File: config.mk
export PLATFORM = ihp-sg13g2
export DESIGN_NAME = switches_to_leds
export DESIGN_NICKNAME = d
export VERILOG_FILES = /design/src/rtl/switches_to_leds.sv
export SDC_FILE = /design/constraint.sdc
export NUM_CORES = 1
export LEC_CHECK = 0
export BUFFER_PORTS_ARGS = -buffer_cell sg13g2_buf_2
export CORE_MARGIN = 20
export CORE_UTILIZATION = 35
export CTS_CLUSTER_SIZE = 8
export DETAILED_ROUTE_END_ITERATION = 10
export PLACE_DENSITY = 0.59
export RECOVER_POWER = 50
export SYNTH_ARGS = -nofsm -noshare
export SYNTH_HDL_FRONTEND = slang
export SYNTH_SLANG_ARGS = --single-unit
File: constraint.sdc
create_clock -name i_clk -period 6 [get_ports i_clk]
set_input_delay 1.2 -clock i_clk [delete_from_list [all_inputs] [get_ports i_clk]]
set_output_delay 1.2 -clock i_clk [all_outputs]
set_load 0.1 [all_outputs]
File: src/rtl/switches_to_leds.sv
// -----------------------------------------------------------------------------
// switches_to_leds
//
// Board glue: four slide switches / buttons drive four LEDs one-to-one
// (switch N -> LED N). Every channel is independent and identical:
//
//   raw pin -> 2-flop synchroniser -> debouncer (stable flop + counter) -> LED
//
// A new synchronised level is accepted only after it has differed from the
// current stable level for DEBOUNCE_LIMIT consecutive clock cycles. Any return
// to the stable level before that restarts the count, so bounces and short
// glitches never reach the LED.
//
// Optional build macro: SWITCHES_TO_LEDS_TOGGLE_EN
//   undefined : LED N follows the debounced level of switch N
//               (latency DEBOUNCE_LIMIT+2 edges from first sync1 sample).
//   defined   : LED N is a separate flop that inverts one edge after the
//               debounced level goes 0->1 (latency DEBOUNCE_LIMIT+3 edges);
//               debounced 1->0 transitions leave the LED untouched.
//
// Parameters:
//   DEBOUNCE_LIMIT : accept threshold in clock cycles, >= 1
//                    (default 250000 = 10 ms at 25 MHz)
//
// Ports:
//   i_clk              fabric clock, all logic on the rising edge
//   i_rst              asynchronous active-high reset, clears every flop
//   i_switch_1..4      raw switch levels, asynchronous to i_clk
//   o_led_1..4         LED drive, 1 = lit, straight from a flop
//
// Reset release is expected to be synchronised to i_clk by the integrator.
// -----------------------------------------------------------------------------
`default_nettype none

module switches_to_leds #(
  parameter int DEBOUNCE_LIMIT = 250000
) (
  input  logic i_clk,
  input  logic i_rst,
  input  logic i_switch_1,
  input  logic i_switch_2,
  input  logic i_switch_3,
  input  logic i_switch_4,
  output logic o_led_1,
  output logic o_led_2,
  output logic o_led_3,
  output logic o_led_4
);

  localparam int NUM_CH = 4;
  localparam int CNT_W  = $clog2(DEBOUNCE_LIMIT + 1);
  // Terminal count: the cycle on which the counter would reach the limit is
  // the acceptance cycle itself, so compare against LIMIT-1.
  localparam logic [CNT_W-1:0] CNT_LAST = CNT_W'(DEBOUNCE_LIMIT - 1);

  logic [NUM_CH-1:0] sw_raw;
  logic [NUM_CH-1:0] sync1_q;
  logic [NUM_CH-1:0] sync1_d;
  logic [NUM_CH-1:0] sync2_q;
  logic [NUM_CH-1:0] sync2_d;
  logic [NUM_CH-1:0] stable_q;
  logic [NUM_CH-1:0] stable_d;
  logic [CNT_W-1:0]  cnt_q [NUM_CH];
  logic [CNT_W-1:0]  cnt_d [NUM_CH];
  logic [NUM_CH-1:0] led_out;

  assign sw_raw = {i_switch_4, i_switch_3, i_switch_2, i_switch_1};

  // ---------------------------------------------------------------------------
  // Synchroniser and debouncer next-state
  // ---------------------------------------------------------------------------
  always_comb begin
    sync1_d  = sw_raw;
    sync2_d  = sync1_q;
    stable_d = stable_q;
    for (int ch = 0; ch < NUM_CH; ch++) begin
      cnt_d[ch] = cnt_q[ch];
      if (sync2_q[ch] == stable_q[ch]) begin
        // Level agrees with the accepted one: any partial count was a glitch.
        cnt_d[ch] = '0;
      end else if (cnt_q[ch] == CNT_LAST) begin
        stable_d[ch] = sync2_q[ch];
        cnt_d[ch]    = '0;
      end else begin
        cnt_d[ch] = cnt_q[ch] + 1'b1;
      end
    end
  end

  always_ff @(posedge i_clk or posedge i_rst) begin
    if (i_rst) begin
      sync1_q  <= '0;
      sync2_q  <= '0;
      stable_q <= '0;
      for (int ch = 0; ch < NUM_CH; ch++) begin
        cnt_q[ch] <= '0;
      end
    end else begin
      sync1_q  <= sync1_d;
      sync2_q  <= sync2_d;
      stable_q <= stable_d;
      for (int ch = 0; ch < NUM_CH; ch++) begin
        cnt_q[ch] <= cnt_d[ch];
      end
    end
  end

  // ---------------------------------------------------------------------------
  // LED output stage
  // ---------------------------------------------------------------------------
`ifdef SWITCHES_TO_LEDS_TOGGLE_EN
  logic [NUM_CH-1:0] stable_prev_q;
  logic [NUM_CH-1:0] stable_prev_d;
  logic [NUM_CH-1:0] led_q;
  logic [NUM_CH-1:0] led_d;

  // stable_prev_q lags stable_q by one edge, so (stable & ~prev) is high for
  // exactly the cycle after a 0->1 acceptance; the LED flips on that edge.
  always_comb begin
    stable_prev_d = stable_q;
    led_d         = led_q ^ (stable_q & ~stable_prev_q);
  end

  always_ff @(posedge i_clk or posedge i_rst) begin
    if (i_rst) begin
      stable_prev_q <= '0;
      led_q         <= '0;
    end else begin
      stable_prev_q <= stable_prev_d;
      led_q         <= led_d;
    end
  end

  assign led_out = led_q;
`else
  // Level mode: the stable flop is itself the registered LED driver.
  assign led_out = stable_q;
`endif

  assign o_led_1 = led_out[0];
  assign o_led_2 = led_out[1];
  assign o_led_3 = led_out[2];
  assign o_led_4 = led_out[3];

endmodule

`default_nettype wire

; Word level (Yosys, flattened, before mapping)
; Cells that the tools add are included.
[op_classes]
n_eq_ne = 8
reduce_logical = 4
add_sub_neg = 4
mux = 8
bitwise_logic = 4
[op_table]
columns = cell, n
row1 = two-way mux 18 bit, 8
row2 = "adder 18 x 1 -> 18 bit, second input constant", 4
row3 = "== test 18 bit, second input constant", 4
row4 = AND reduction 2 bit, 4
row5 = == test 1 bit, 4
row6 = inverter 1 bit, 4
[word_totals]
output_inout_bits = 4
reg_bits = 84
inputBits = 6
wordCells = 38

; Logic depth before layout (Yosys ltp)
; Gate-level depths: netlist of run 1.
[logic_depth]
ltp_word = 3
ltp_mapped = 5
mapped_depth_nobuf = 4

; Worst setup path before layout of run 1
; No wires, ideal clock.
[synth_timing]
kind = reg-to-output
start = reg stable_q[0], in the netlist led_out[0]
end = out o_led_1
arrival_ns = 0.447
stages_incl_launch_ff = 1
n_path_buf = 0
required_ns = 4.800
path_slack_ns = 4.353
path_cell_list = dfrbpq_1
[synth_rtl]
columns = item, line_no
row1 = "start, declared", 61  ; logic [NUM_CH-1:0] stable_q;
row2 = "start signal, assigned", 101  ; stable_q <= stable_d;
row3 = "end, declared", 44  ; output logic o_led_1,
; No word-level cell between the ends.

==> results of run 1 <==
-- sequential cells by signal (all words and copies together), names as in the netlist --
name     flops
sync1_q      4
led_out      4
cnt_q       72
sync2_q      4
-- cell families (layout without fill, tap and decap cells) --
logic type / Yosys count / in the layout
AND/OR/NAND/NOR: 196 / 196
flip-flops: 84 / 84
XOR/XNOR: 54 / 54
AO/OA/AOI/OAI: 29 / 29
buffers and inverters: 26 / 74
multiplexers: 9 / 9
-- layer usage --
metal,part of all wire,routed length (µm),track usage
Metal3,0.42,4280,0.06786
Metal2,0.57,5778,0.1133
Metal4,0.0066,67,0
Metal5,0,0,0
-- synthesized netlist by cell type --
library cell | n | share of area
nand3b_1 | 5 | 0.0086
xor2_1 | 21 | 0.041
or3_1 | 7 | 0.012
nor3_2 | 1 | 0.0022
o21ai_1 | 15 | 0.018
nand3_1 | 28 | 0.034
nor4_1 | 12 | 0.018
dfrbpq_1 | 84 | 0.56
xnor2_1 | 33 | 0.065
and2_1 | 5 | 0.0061
nor2b_1 | 9 | 0.011
or4_1 | 4 | 0.0079
inv_1 | 16 | 0.012
a21oi_2 | 1 | 0.0020
and4_1 | 4 | 0.0079
nor3_1 | 9 | 0.011
buf_1 | 6 | 0.0059
buf_4 | 1 | 0.0020
nor4_2 | 6 | 0.018
a21oi_1 | 13 | 0.016
and3_1 | 5 | 0.0086
nand2_1 | 17 | 0.017
nor2_1 | 64 | 0.063
buf_2 | 3 | 0.0037
mux2_1 | 9 | 0.022
nand4_1 | 20 | 0.029
-- worst min-delay path by stage --
stage | endpoint | slack (ns) | cells past startpoint
after global routing | sync2_q[1] | 0.20 | 0
after detailed placement | sync2_q[1] | 0.18 | 0
after global placement | sync2_q[3] | 0.18 | 0
final | sync2_q[1] | 0.19 | 0
after CTS | sync2_q[1] | 0.19 | 0
after floorplan | sync2_q[0] | 0.18 | 0
-- where the power goes --
group	internal, W	switching [W]
combinational	0.00000661	0.0000142
sequential	0.000766	0.00000598
clock	0.000404	0.000177
total	0.00118	0.000197
-- area by class of cell --
| type | instances | area [µm²] |
|---|---|---|
| clock buffer | 17 | 749.3 |
| multi-input combinational | 288 | 3054 |
| clock inverter | 12 | 65.32 |
| inverter | 16 | 87.09 |
| sequential | 84 | 4115 |
| fill | 1192 | 11980 |
| timing repair buffer | 29 | 226.8 |
-- through the flow --
| stage | setup WS (ns) | instances | hold WS [ns] |
|---|---|---|---|
| finish | 4.067 | 446 | 0.1920 |
| detailed placement | 3.732 | 417 | 0.1842 |
| floorplan | 3.137 | 398 | 0.1836 |
| global placement | 3.780 | 417 | 0.1841 |
| CTS | 4.038 | 446 | 0.1922 |
| global route | 3.964 | 446 | 0.1958 |
-- critical path, delay by kind of cell --
kind	cells	cell delay, ns
buffers and inverters	5	0.84
==> results by group, run 1 <==
Clock network
  – CTS H-tree depth: 4
  – CTS tree: done
  – # Post-CTS Setup Buffers: 0
  – Post-CTS Resized: 0
  – Max clock buf depth: 2
  – CTS Sinks: 84
  – Cts-stage hold buffer count: 0
  – CTS root buf: buf_8
  – Clk Latency, worst-skew pair: 0.29 ns
  – Worst-path clk slew: 0.03 ns
  – CTS Buf Count: 17

Setup path
  – R2R setup slack: 4.62 ns
  – Crit path capture: cnt_q[34]
  – Worst endpoint data arrival time: 2.04 ns
  – Crit Path Max Fanout: 8
  – Max stage delay on crit path: 0.26 ns
  – Kind of critical path: in2async
  – Reg2Reg Capture Point: led_out[2]
  – Reg2reg path depth: 4
  – Crit path capture type: async pin
  – Worst endpoint required time: 6.11 ns
  – FF-to-FF Start: cnt_q[22]
  – Crit. Startpoint: i_rst
  – Crit-path cells: buf_2 > inv_1 > buf_1 > buf_1 > buf_1
  – Crit path launch type: input pin
  – Critical path's slowest cell: buf_1
  – Most used cell, CP: buf_1

Timing
  – Period utilization: 0.3222
  – Max-fanout violation count: 1
  – Worst-Margin Slew: 0.5322 ns
  – Fin. max-slew vios: 0
  – Min cycle time layout: 1.933 ns
  – Final hold violations: 0
  – Unrepaired setup endpoints after global routing: false
  – Relative max-transition margin: 0.7878
  – Max Clock Skew: 0.004771 ns
  – Fmax: 517.2 MHz
  – Final setup fails: 0
  – Final setup TNS: 0 ns

Routing
  – Avg WL per Cell: 22.70 µm
  – Drt first pass iters: 4
  – Initial DRC count: 182
  – Remaining antenna violation count: 0
  – Via density: 6.404
  – Vias: 2856
  – Final WL: 10130 µm
  – Drc violations: 0

Logic synthesis
  – Syn nets: 404
  – Area fraction in compound gates after synthesis: 0.03638
  – Mux contribution to synthesized area: 0.02212
  – Seq cells post-synth: 84
  – Synth warn: 1
  – Cells after Synth: 398
  – Largest family of logic cells by synthesized area: simple AND/OR/NAND/NOR gates
  – Post-synthesis simple-gate area fraction: 0.2544
  – Sequential share of the synthesized area: 0.5575
  – Mean Syn Cell Area: 18.55 µm²
  – Cell Area, Synth: 7381 µm²
  – XOR/XNOR share of the synthesized area: 0.1062
  – Yosys cell types: 26

GRT
  – Vias in the first global route: 3023
  – Largest net degree at the start of global routing: 17
  – All-layer global routing usage: 0.04401
  – Global-route wire length before repair: 17670 µm
  – GRT Residual Overflow: 0
  – Initial antenna violation count: 0

Power
  – Worst vdd ir: 1.809 mV
  – Total power: 0.001375 W
  – Power density cells: 165.7 nW/µm²
  – Pleak: 798.5 nW

Layout
  – Nets@finish: 442
  – Layout cell share with drive strength beyond 1: 0.06726
  – Ant. Diodes: 0
  – Commonest non-fill, non-tap cell in the layout: dfrbpq_1
  – Finished Cell Area: 8297 µm²
  – Final core occ: 0.4093
  – Area grow syn2layout: 12.41%
  – Most frequent cells in the layout: dfrbpq_1, nor2_1, xnor2_1

Floorplanning
  – Std cell rows: 37
  – Starting Density: 0.3641
  – Ports: 10
  – Core ar.: 20270 µm²
  – Tap cells: 0
  – Die width: 185.2 µm
  – Die Ht: 185.2 µm
  – Die ar.: 34310 µm²

Placement
  – Detail Placement HPWL: 7271 µm
  – GPL Wtd Cong: 0.4787
  – Port buffer count: 9
  – Post-Place Cell Area: 7523 µm²

Outcome
  – Violated checks: max-fanout violations
  – Status: finished with violations

Min path
  – HP Start: sync1_q[1]
  – Hold Path Class: reg2reg

Job
  – Maxcap violations: 0
(Power assumes the default switching activity.)
==> run 2: changes to the inputs <==
--- a/config.mk
+++ b/config.mk
@@ -5,12 +5,13 @@
 export SDC_FILE = /design/constraint.sdc
 export NUM_CORES = 1
 export LEC_CHECK = 0
+export ABC_AREA = 1
 export BUFFER_PORTS_ARGS = -buffer_cell sg13g2_buf_2
 export CORE_MARGIN = 20
 export CORE_UTILIZATION = 35
 export CTS_CLUSTER_SIZE = 8
 export DETAILED_ROUTE_END_ITERATION = 10
-export PLACE_DENSITY = 0.59
+export PLACE_DENSITY = 0.61
 export RECOVER_POWER = 50
 export SYNTH_ARGS = -nofsm -noshare
 export SYNTH_HDL_FRONTEND = slang
==> constraint.sdc (replaced) <==
create_clock -name i_clk -period 1.7 [get_ports i_clk]
set_input_delay 0.34 -clock i_clk [delete_from_list [all_inputs] [get_ports i_clk]]
set_output_delay 0.34 -clock i_clk [all_outputs]
set_load 0.1 [all_outputs]
==> results by group, run 2 <==
Power
  – Worst vdd ir: 4.846 mV (+170%)
  – Total power: 0.004841 W (+250%)
  – Pleak: 730.2 nW (-8.6%)
  – Power density cells: 609.3 nW/µm² (+270%)

GRT
  – Largest net degree at the start of global routing: 17 (unchanged)
  – All-layer global routing usage: 0.04209 (-0.001915)
  – Vias in the first global route: 2853 (-5.6%)
  – GRT Residual Overflow: 0 (unchanged)
  – Initial antenna violation count: 0 (unchanged)
  – Global-route wire length before repair: 15720 µm (-11%)

Timing
  – WHS: 0.1358 ns (-0.05621 ns)
  – Fmax: 653.1 MHz
  – Fin. max-slew vios: 0 (unchanged)
  – Final hold violations: 0 (unchanged)
  – Period utilization: 0.9006
  – Unrepaired setup endpoints after global routing: false
  – Relative max-transition margin: 0.9123 (+0.1246)
  – Final setup TNS: 0 ns (unchanged)
  – Worst-Margin Slew: 0.2198 ns (-0.3124 ns)
  – Final setup fails: 0 (unchanged)
  – Max-fanout violation count: 1 (unchanged)
  – Min cycle time layout: 1.531 ns
  – Max Clock Skew: 0.004888 ns (+0.0001169 ns)

Logic synthesis
  – Synth area leaders: dfrbpq_1, nor2_1, nor3_1
  – Synth warn: 1 (unchanged)
  – Mean Syn Cell Area: 16.63 µm² (-10%)
  – Cells after Synth: 411 (+3.3%)
  – Most instantiated cells after synthesis: dfrbpq_1, nor2_1, inv_1, nor3_1, nand2_1
  – Count leader, synth: dfrbpq_1
  – Synth Flop Type: dfrbpq_1
  – Sequential share of the synthesized area: 0.6019 (+0.04439)
  – Cell Area, Synth: 6837 µm² (-7.4%)
  – Yosys cell types: 19 (-27%)
  – Seq cells post-synth: 84 (unchanged)
  – Share of the synthesized area in the top cell type: 0.6019 (+0.04439)
  – Syn nets: 417 (+3.2%)
  – Synth area leader: dfrbpq_1

Clock network
  – CTS H-tree depth: 4 (unchanged)
  – Worst-path clk slew: 0.03 ns (about the same)
  – CTS root buf: buf_8
  – CTS Sinks: 84 (unchanged)
  – Max clock buf depth: 2 (unchanged)
  – CTS Buf Count: 17 (unchanged)
  – CTS tree: done
  – Clk Latency, worst-skew pair: 0.29 ns (about the same)

Layout
  – Multi-input gate area: 2312 µm² (-24%)
  – Finished Cell Area: 7945 µm² (-4.2%)
  – Layout fillers: 1131 (-5.1%)
  – Non-filler instance count after layout: 477 (+7.0%)
  – Area grow syn2layout: 16.22%
  – Layout cell share with drive strength beyond 1: 0.1006 (+0.03336)
  – Ant. Diodes: 0 (unchanged)
  – Most frequent cells in the layout: dfrbpq_1, inv_1, nor2_1
  – Top reg by flops: cnt_q
  – Commonest non-fill, non-tap cell in the layout: dfrbpq_1
  – Storage cell area: 4115 µm² (unchanged)
  – Nets@finish: 473 (+7.0%)
  – Max reg flops: 72 (unchanged)

Job
  – Maxcap violations: 0 (unchanged)

Setup path
  – Reg2reg path depth: 10 (+6)
  – Crit Path Max Fanout: 5 (-3)
  – Reg2Reg Capture Point: cnt_q[53]
  – FF-to-FF Start: cnt_q[36]
  – Worst endpoint data arrival time: 1.70 ns (-0.34 ns)
  – Crit. Startpoint: cnt_q[36]
  – Worst endpoint required time: 1.87 ns (-4.24 ns)
  – Crit path capture type: flip-flop
  – R2R setup slack: 0.17 ns (-4.45 ns)
  – Kind of critical path: reg2reg
  – Crit path launch type: flip-flop

Floorplanning
  – Ports: 10 (unchanged)
  – Core ar.: 18940 µm² (-6.6%)
  – Die ar.: 32310 µm² (-5.8%)
  – Die Ht: 179.8 µm (-2.9%)
  – Starting Density: 0.3609 (-0.003140)
  – Std cell rows: 36 (-2.7%)
  – Tap cells: 0 (unchanged)
  – Die width: 179.8 µm (-2.9%)

Min path
  – Hold path cells: 1 (+1)
  – Worst-case hold path end point: sync1_q[1]
  – HP Start: i_switch_2
  – Hold Path Class: in2reg

Placement
  – Inst Count DP: 445 (+6.7%)
  – Post-Place Cell Area: 7103 µm² (-5.6%)
  – Detail Placement HPWL: 6728 µm (-7.5%)
  – GPL Wtd Cong: 0.4671 (-2.4%)
  – Port buffer count: 9 (unchanged)

Outcome
  – Violated checks: max-fanout violations
  – Status: finished with violations

Routing
  – Via density: 5.811 (-9.2%)
  – Remaining antenna violation count: 0 (unchanged)
  – Vias: 2772 (-2.9%)
  – Drt first pass iters: 4 (unchanged)
  – Drc violations: 0 (unchanged)
  – Initial DRC count: 74 (-59%)
  – Final WL: 9146 µm (-9.7%)
  – Avg WL per Cell: 19.17 µm (-16%)
run 2: cell types whose count changed after synthesis, sizes merged, moves of 7 or more:
cell	change
o21ai	-11
nand3	-22
nor4	-8
or3	-7
a21oi	-14
nor3	+63
xnor2	-33
inv	+54
nand2	+20
nor2	+16
xor2	-17
run 2: how the worst max path moves through the flow:
| stage | to | depth (start not counted) |
|---|---|---|
| floorplan | cnt_q[71] | 9 |
| global placement | cnt_q[35] | 9 |
| detailed placement | cnt_q[53] | 9 |
| CTS | cnt_q[53] | 9 |
| global route | cnt_q[71] | 9 |
| finish | cnt_q[53] | 10 |
run 2: cell type report:
cell class | instances | share of cell area
Inverter | 70 | 0.04796
Multi-Input combinational cell | 253 | 0.2909
Timing Repair Buffer | 41 | 0.04065
Clock buffer | 17 | 0.09431
Sequential cell | 84 | 0.5179
Clock inverter | 12 | 0.008221
run 2: power by group:
| group | switching, W | internal [W] |
|---|---|---|
| Clock | 0.000628 | 0.00143 |
| Combinational | 0.0000551 | 0.0000220 |
| Sequential | 0.0000107 | 0.00270 |
| Total | 0.000693 | 0.00415 |
run 2: repair_timing:
item                       in CTS  in global routing
gates resized for setup         0                  0
setup buffers                   0                  3
hold buffers                    0                  0
setup endpoints to repair       0                  5
run 2: through the flow:
stage / utilization / worst slack (ns)
after floorplan: - / 0.2991
after global placement: 0.3750 / 0.1928
after detailed placement: 0.3750 / 0.1170
final: 0.4194 / 0.1689
after global routing: 0.4194 / 0.009424
after CTS: 0.4180 / 0.1081
run 2: routing by layer:
metal | global-route usage | wire length [µm]
Metal5 | 0 | 0
Metal4 | 0 | 121
Metal3 | 0.06881 | 3961
Metal2 | 0.1033 | 5063
run 2: kinds of logic (layout without fill, tap and decap cells):
logic type,Yosys count,after routing,share of synthesized area
xor gates and xnor gates,4,4,0.008493
buffers and inverters,74,140,0.05998
muxes,4,4,0.01062
AOI/OAI and AO/OA,4,4,0.005308
and+or+nand+nor,241,241,0.3137
DFF,84,84,0.6019
run 2: critical path, stage by stage, from the launching register on:
cell and delay, ns:
dfrbpq_1 0.21, nand2_2 0.08, nor3_2 0.09, nand4_1 0.19, nor3_2 0.16, nand4_1 0.13, buf_2 0.12, nor3_2 0.15
nand3_1 0.14, nand2_1 0.06, nor2b_2 0.10
==> run 3: changes to the inputs <==
--- a/config.mk
+++ b/config.mk
@@ -5,13 +5,11 @@
 export SDC_FILE = /design/constraint.sdc
 export NUM_CORES = 1
 export LEC_CHECK = 0
-export ABC_AREA = 1
 export BUFFER_PORTS_ARGS = -buffer_cell sg13g2_buf_2
-export CORE_MARGIN = 20
-export CORE_UTILIZATION = 35
+export CORE_UTILIZATION = 50
 export CTS_CLUSTER_SIZE = 8
 export DETAILED_ROUTE_END_ITERATION = 10
-export PLACE_DENSITY = 0.61
+export PLACE_DENSITY = 0.79
 export RECOVER_POWER = 50
 export SYNTH_ARGS = -nofsm -noshare
 export SYNTH_HDL_FRONTEND = slang
==> results by group, run 3 (synthesis gave the netlist of run 1 again) <==
Timing
  – Period utilization: 0.7685 (-0.1321)
  – Min cycle time layout: 1.306 ns (-0.2247 ns)
  – Max-fanout violation count: 1 (unchanged)
  – Final setup fails: 0 (unchanged)
  – Final critical-path setup slack: 0.3936 ns (+0.2247 ns)
  – Fin. max-slew vios: 0 (unchanged)
  – Fmax: 765.4 MHz (+17%)
  – WHS: 0.08878 ns (-0.04698 ns)
  – Max Clock Skew: 0.004565 ns (-0.0003229 ns)
  – Final hold violations: 0 (unchanged)
  – Unrepaired setup endpoints after global routing: false
  – Worst-Margin Slew: 0.3931 ns (+0.1733 ns)
  – Relative max-transition margin: 0.8432 (-0.06911)
  – Final setup TNS: 0 ns (unchanged)

Clock network
  – Post-CTS Resized: 0 (unchanged)
  – CTS root buf: buf_4
  – Worst-path clk slew: 0.04 ns (about the same)
  – CTS Sinks: 84 (unchanged)
  – # Post-CTS Setup Buffers: 0 (unchanged)
  – CTS Buf Count: 17 (unchanged)
  – Max clock buf depth: 2 (unchanged)
  – CTS tree: done
  – Cts-stage hold buffer count: 0 (unchanged)
  – CTS H-tree depth: 4 (unchanged)
  – Clk Latency, worst-skew pair: 0.34 ns (+0.05 ns)

Layout
  – Nets@finish: 446 (-5.7%)
  – Top reg by flops: cnt_q
  – Most frequent cells in the layout: dfrbpq_1, nor2_1, xnor2_1
  – Area grow syn2layout: 8.481%
  – Final core occ: 0.5649 (+0.1455)
  – Commonest non-fill, non-tap cell in the layout: dfrbpq_1
  – Finished Cell Area: 8007 µm² (+0.78%)
  – Max reg flops: 72 (unchanged)
  – Ant. Diodes: 0 (unchanged)
  – Layout cell share with drive strength beyond 1: 0.07333 (-0.02730)

Routing
  – Initial DRC count: 166 (+120%)
  – Drc violations: 0 (unchanged)
  – Drt first pass iters: 4 (unchanged)
  – Via density: 6.309 (+8.6%)
  – Final WL: 9585 µm (+4.8%)
  – Avg WL per Cell: 21.30 µm (+11%)
  – Remaining antenna violation count: 0 (unchanged)
  – Vias: 2839 (+2.4%)

Setup path
  – Worst endpoint required time: 1.89 ns (+0.02 ns)
  – Kind of critical path: reg2reg
  – Worst endpoint data arrival time: 1.50 ns (-0.20 ns)
  – Crit Path Max Fanout: 6 (+1)
  – Crit path launch type: flip-flop
  – Crit path capture type: flip-flop
  – R2R setup slack: 0.39 ns (+0.22 ns)

Placement
  – Port buffer count: 9 (unchanged)
  – Detail Placement HPWL: 6887 µm (+2.4%)
  – Placement Setup Slack: 0.4063 ns (+0.2893 ns)
  – GPL Wtd Cong: 0.4747 (+1.6%)
  – Post-Place Cell Area: 7553 µm² (+6.3%)

Floorplanning
  – Tap cells: 0 (unchanged)
  – Ports: 10 (unchanged)
  – Starting Density: 0.5207 (+0.1598)
  – Die width: 156.5 µm (-13%)
  – Die ar.: 24490 µm² (-24%)
  – Std cell rows: 31 (-14%)
  – Die Ht: 156.5 µm (-13%)
  – Core ar.: 14170 µm² (-25%)

GRT
  – GRT busiest layer: Metal2
  – Largest net degree at the start of global routing: 17 (unchanged)
  – Metal3 GRT Util: 0.08893 (+0.02012)
  – GRT Residual Overflow: 0 (unchanged)
  – All-layer global routing usage: 0.05827 (+0.01618)
  – Global routing usage on Metal4: 0.0005601 (+0.0005601)
  – Initial antenna violation count: 0 (unchanged)
  – Global-route wire length before repair: 16620 µm (+5.7%)
  – GRT Metal2 Usage: 0.1505 (+0.04723)
  – Vias in the first global route: 2926 (+2.6%)

Job
  – Maxcap violations: 0 (unchanged)

Power
  – Power density cells: 504.4 nW/µm² (-17%)
  – Clock share of power: 0.307 (-0.117)
  – Sw Share: 0.1446 (+0.001388)
  – Seq pwr share: 0.673 (+0.113)
  – Combinational share of power: 0.019 (+0.003)
  – Worst vdd ir: 4.430 mV (-8.6%)
  – Internal power: 0.003454 W (-17%)
  – NetSw: 0.0005840 W (-16%)
  – Pleak: 426.3 nW (-42%)

Outcome
  – Violated checks: max-fanout violations
  – Status: finished with violations

Min path
  – Hold Path Class: in2reg
[run 3: cell count changes in the layout (fill, tap and decap cells not counted), sizes merged, moves of 8 or more]
cell,change
inv,-54
nor3,-63
a21oi,+14
nor4,+8
xnor2,+33
nand3,+22
o21ai,+11
xor2,+17
buf,-8
nand2,-20
nor2,-16
[run 3: metrics by stage]
step                std cells  power [W]
floorplan                 398   0.002794
global placement          421   0.002820
detailed placement        421   0.002825
CTS                       450   0.004065
global route              450   0.004155
finish                    450   0.004039
[run 3: final timing paths]
kind,from,endpoint,depth (start not counted)
setup reg to reg,cnt_q[25],cnt_q[34],4
hold reg to reg,sync1_q[0],sync2_q[0],0
hold / removal,i_switch_4,sync1_q[3],1
min in group asynchronous,i_rst,sync2_q[0],3
max in group asynchronous,i_rst,led_out[3],4
setup / recovery,cnt_q[25],cnt_q[34],4
[run 3: metal layers]
metal	part of all wire	wire length, µm
Metal5	0	0
Metal4	0.016	150
Metal3	0.42	3999
Metal2	0.57	5435
[run 3: layout make-up]
type                       count  area (µm²)
clock buffer                  17       391.9
clock inverter                12       65.32
fill                         721        6167
inverter                      16       87.09
multi-input combinational    288        3094
sequential                    84        4115
timing repair buffer          33       254.0
[run 3: power groups by stage]
stage | clock (W) | combinational (W) | sequential [W]
2_1_floorplan | 0 | 0.0000506 | 0.00274
3_3_place_gp | 0 | 0.0000751 | 0.00275
3_5_place_dp | 0 | 0.0000779 | 0.00275
4_1_cts | 0.00127 | 0.0000787 | 0.00272
5_1_grt | 0.00135 | 0.0000877 | 0.00272
6_report | 0.00124 | 0.0000771 | 0.00272
[run 3: critical path: stages (launching register included)]
cell      delay (ns)
dfrbpq_1        0.24
nand4_1         0.31
nor4_2          0.28
mux2_1          0.21
nor4_1          0.12
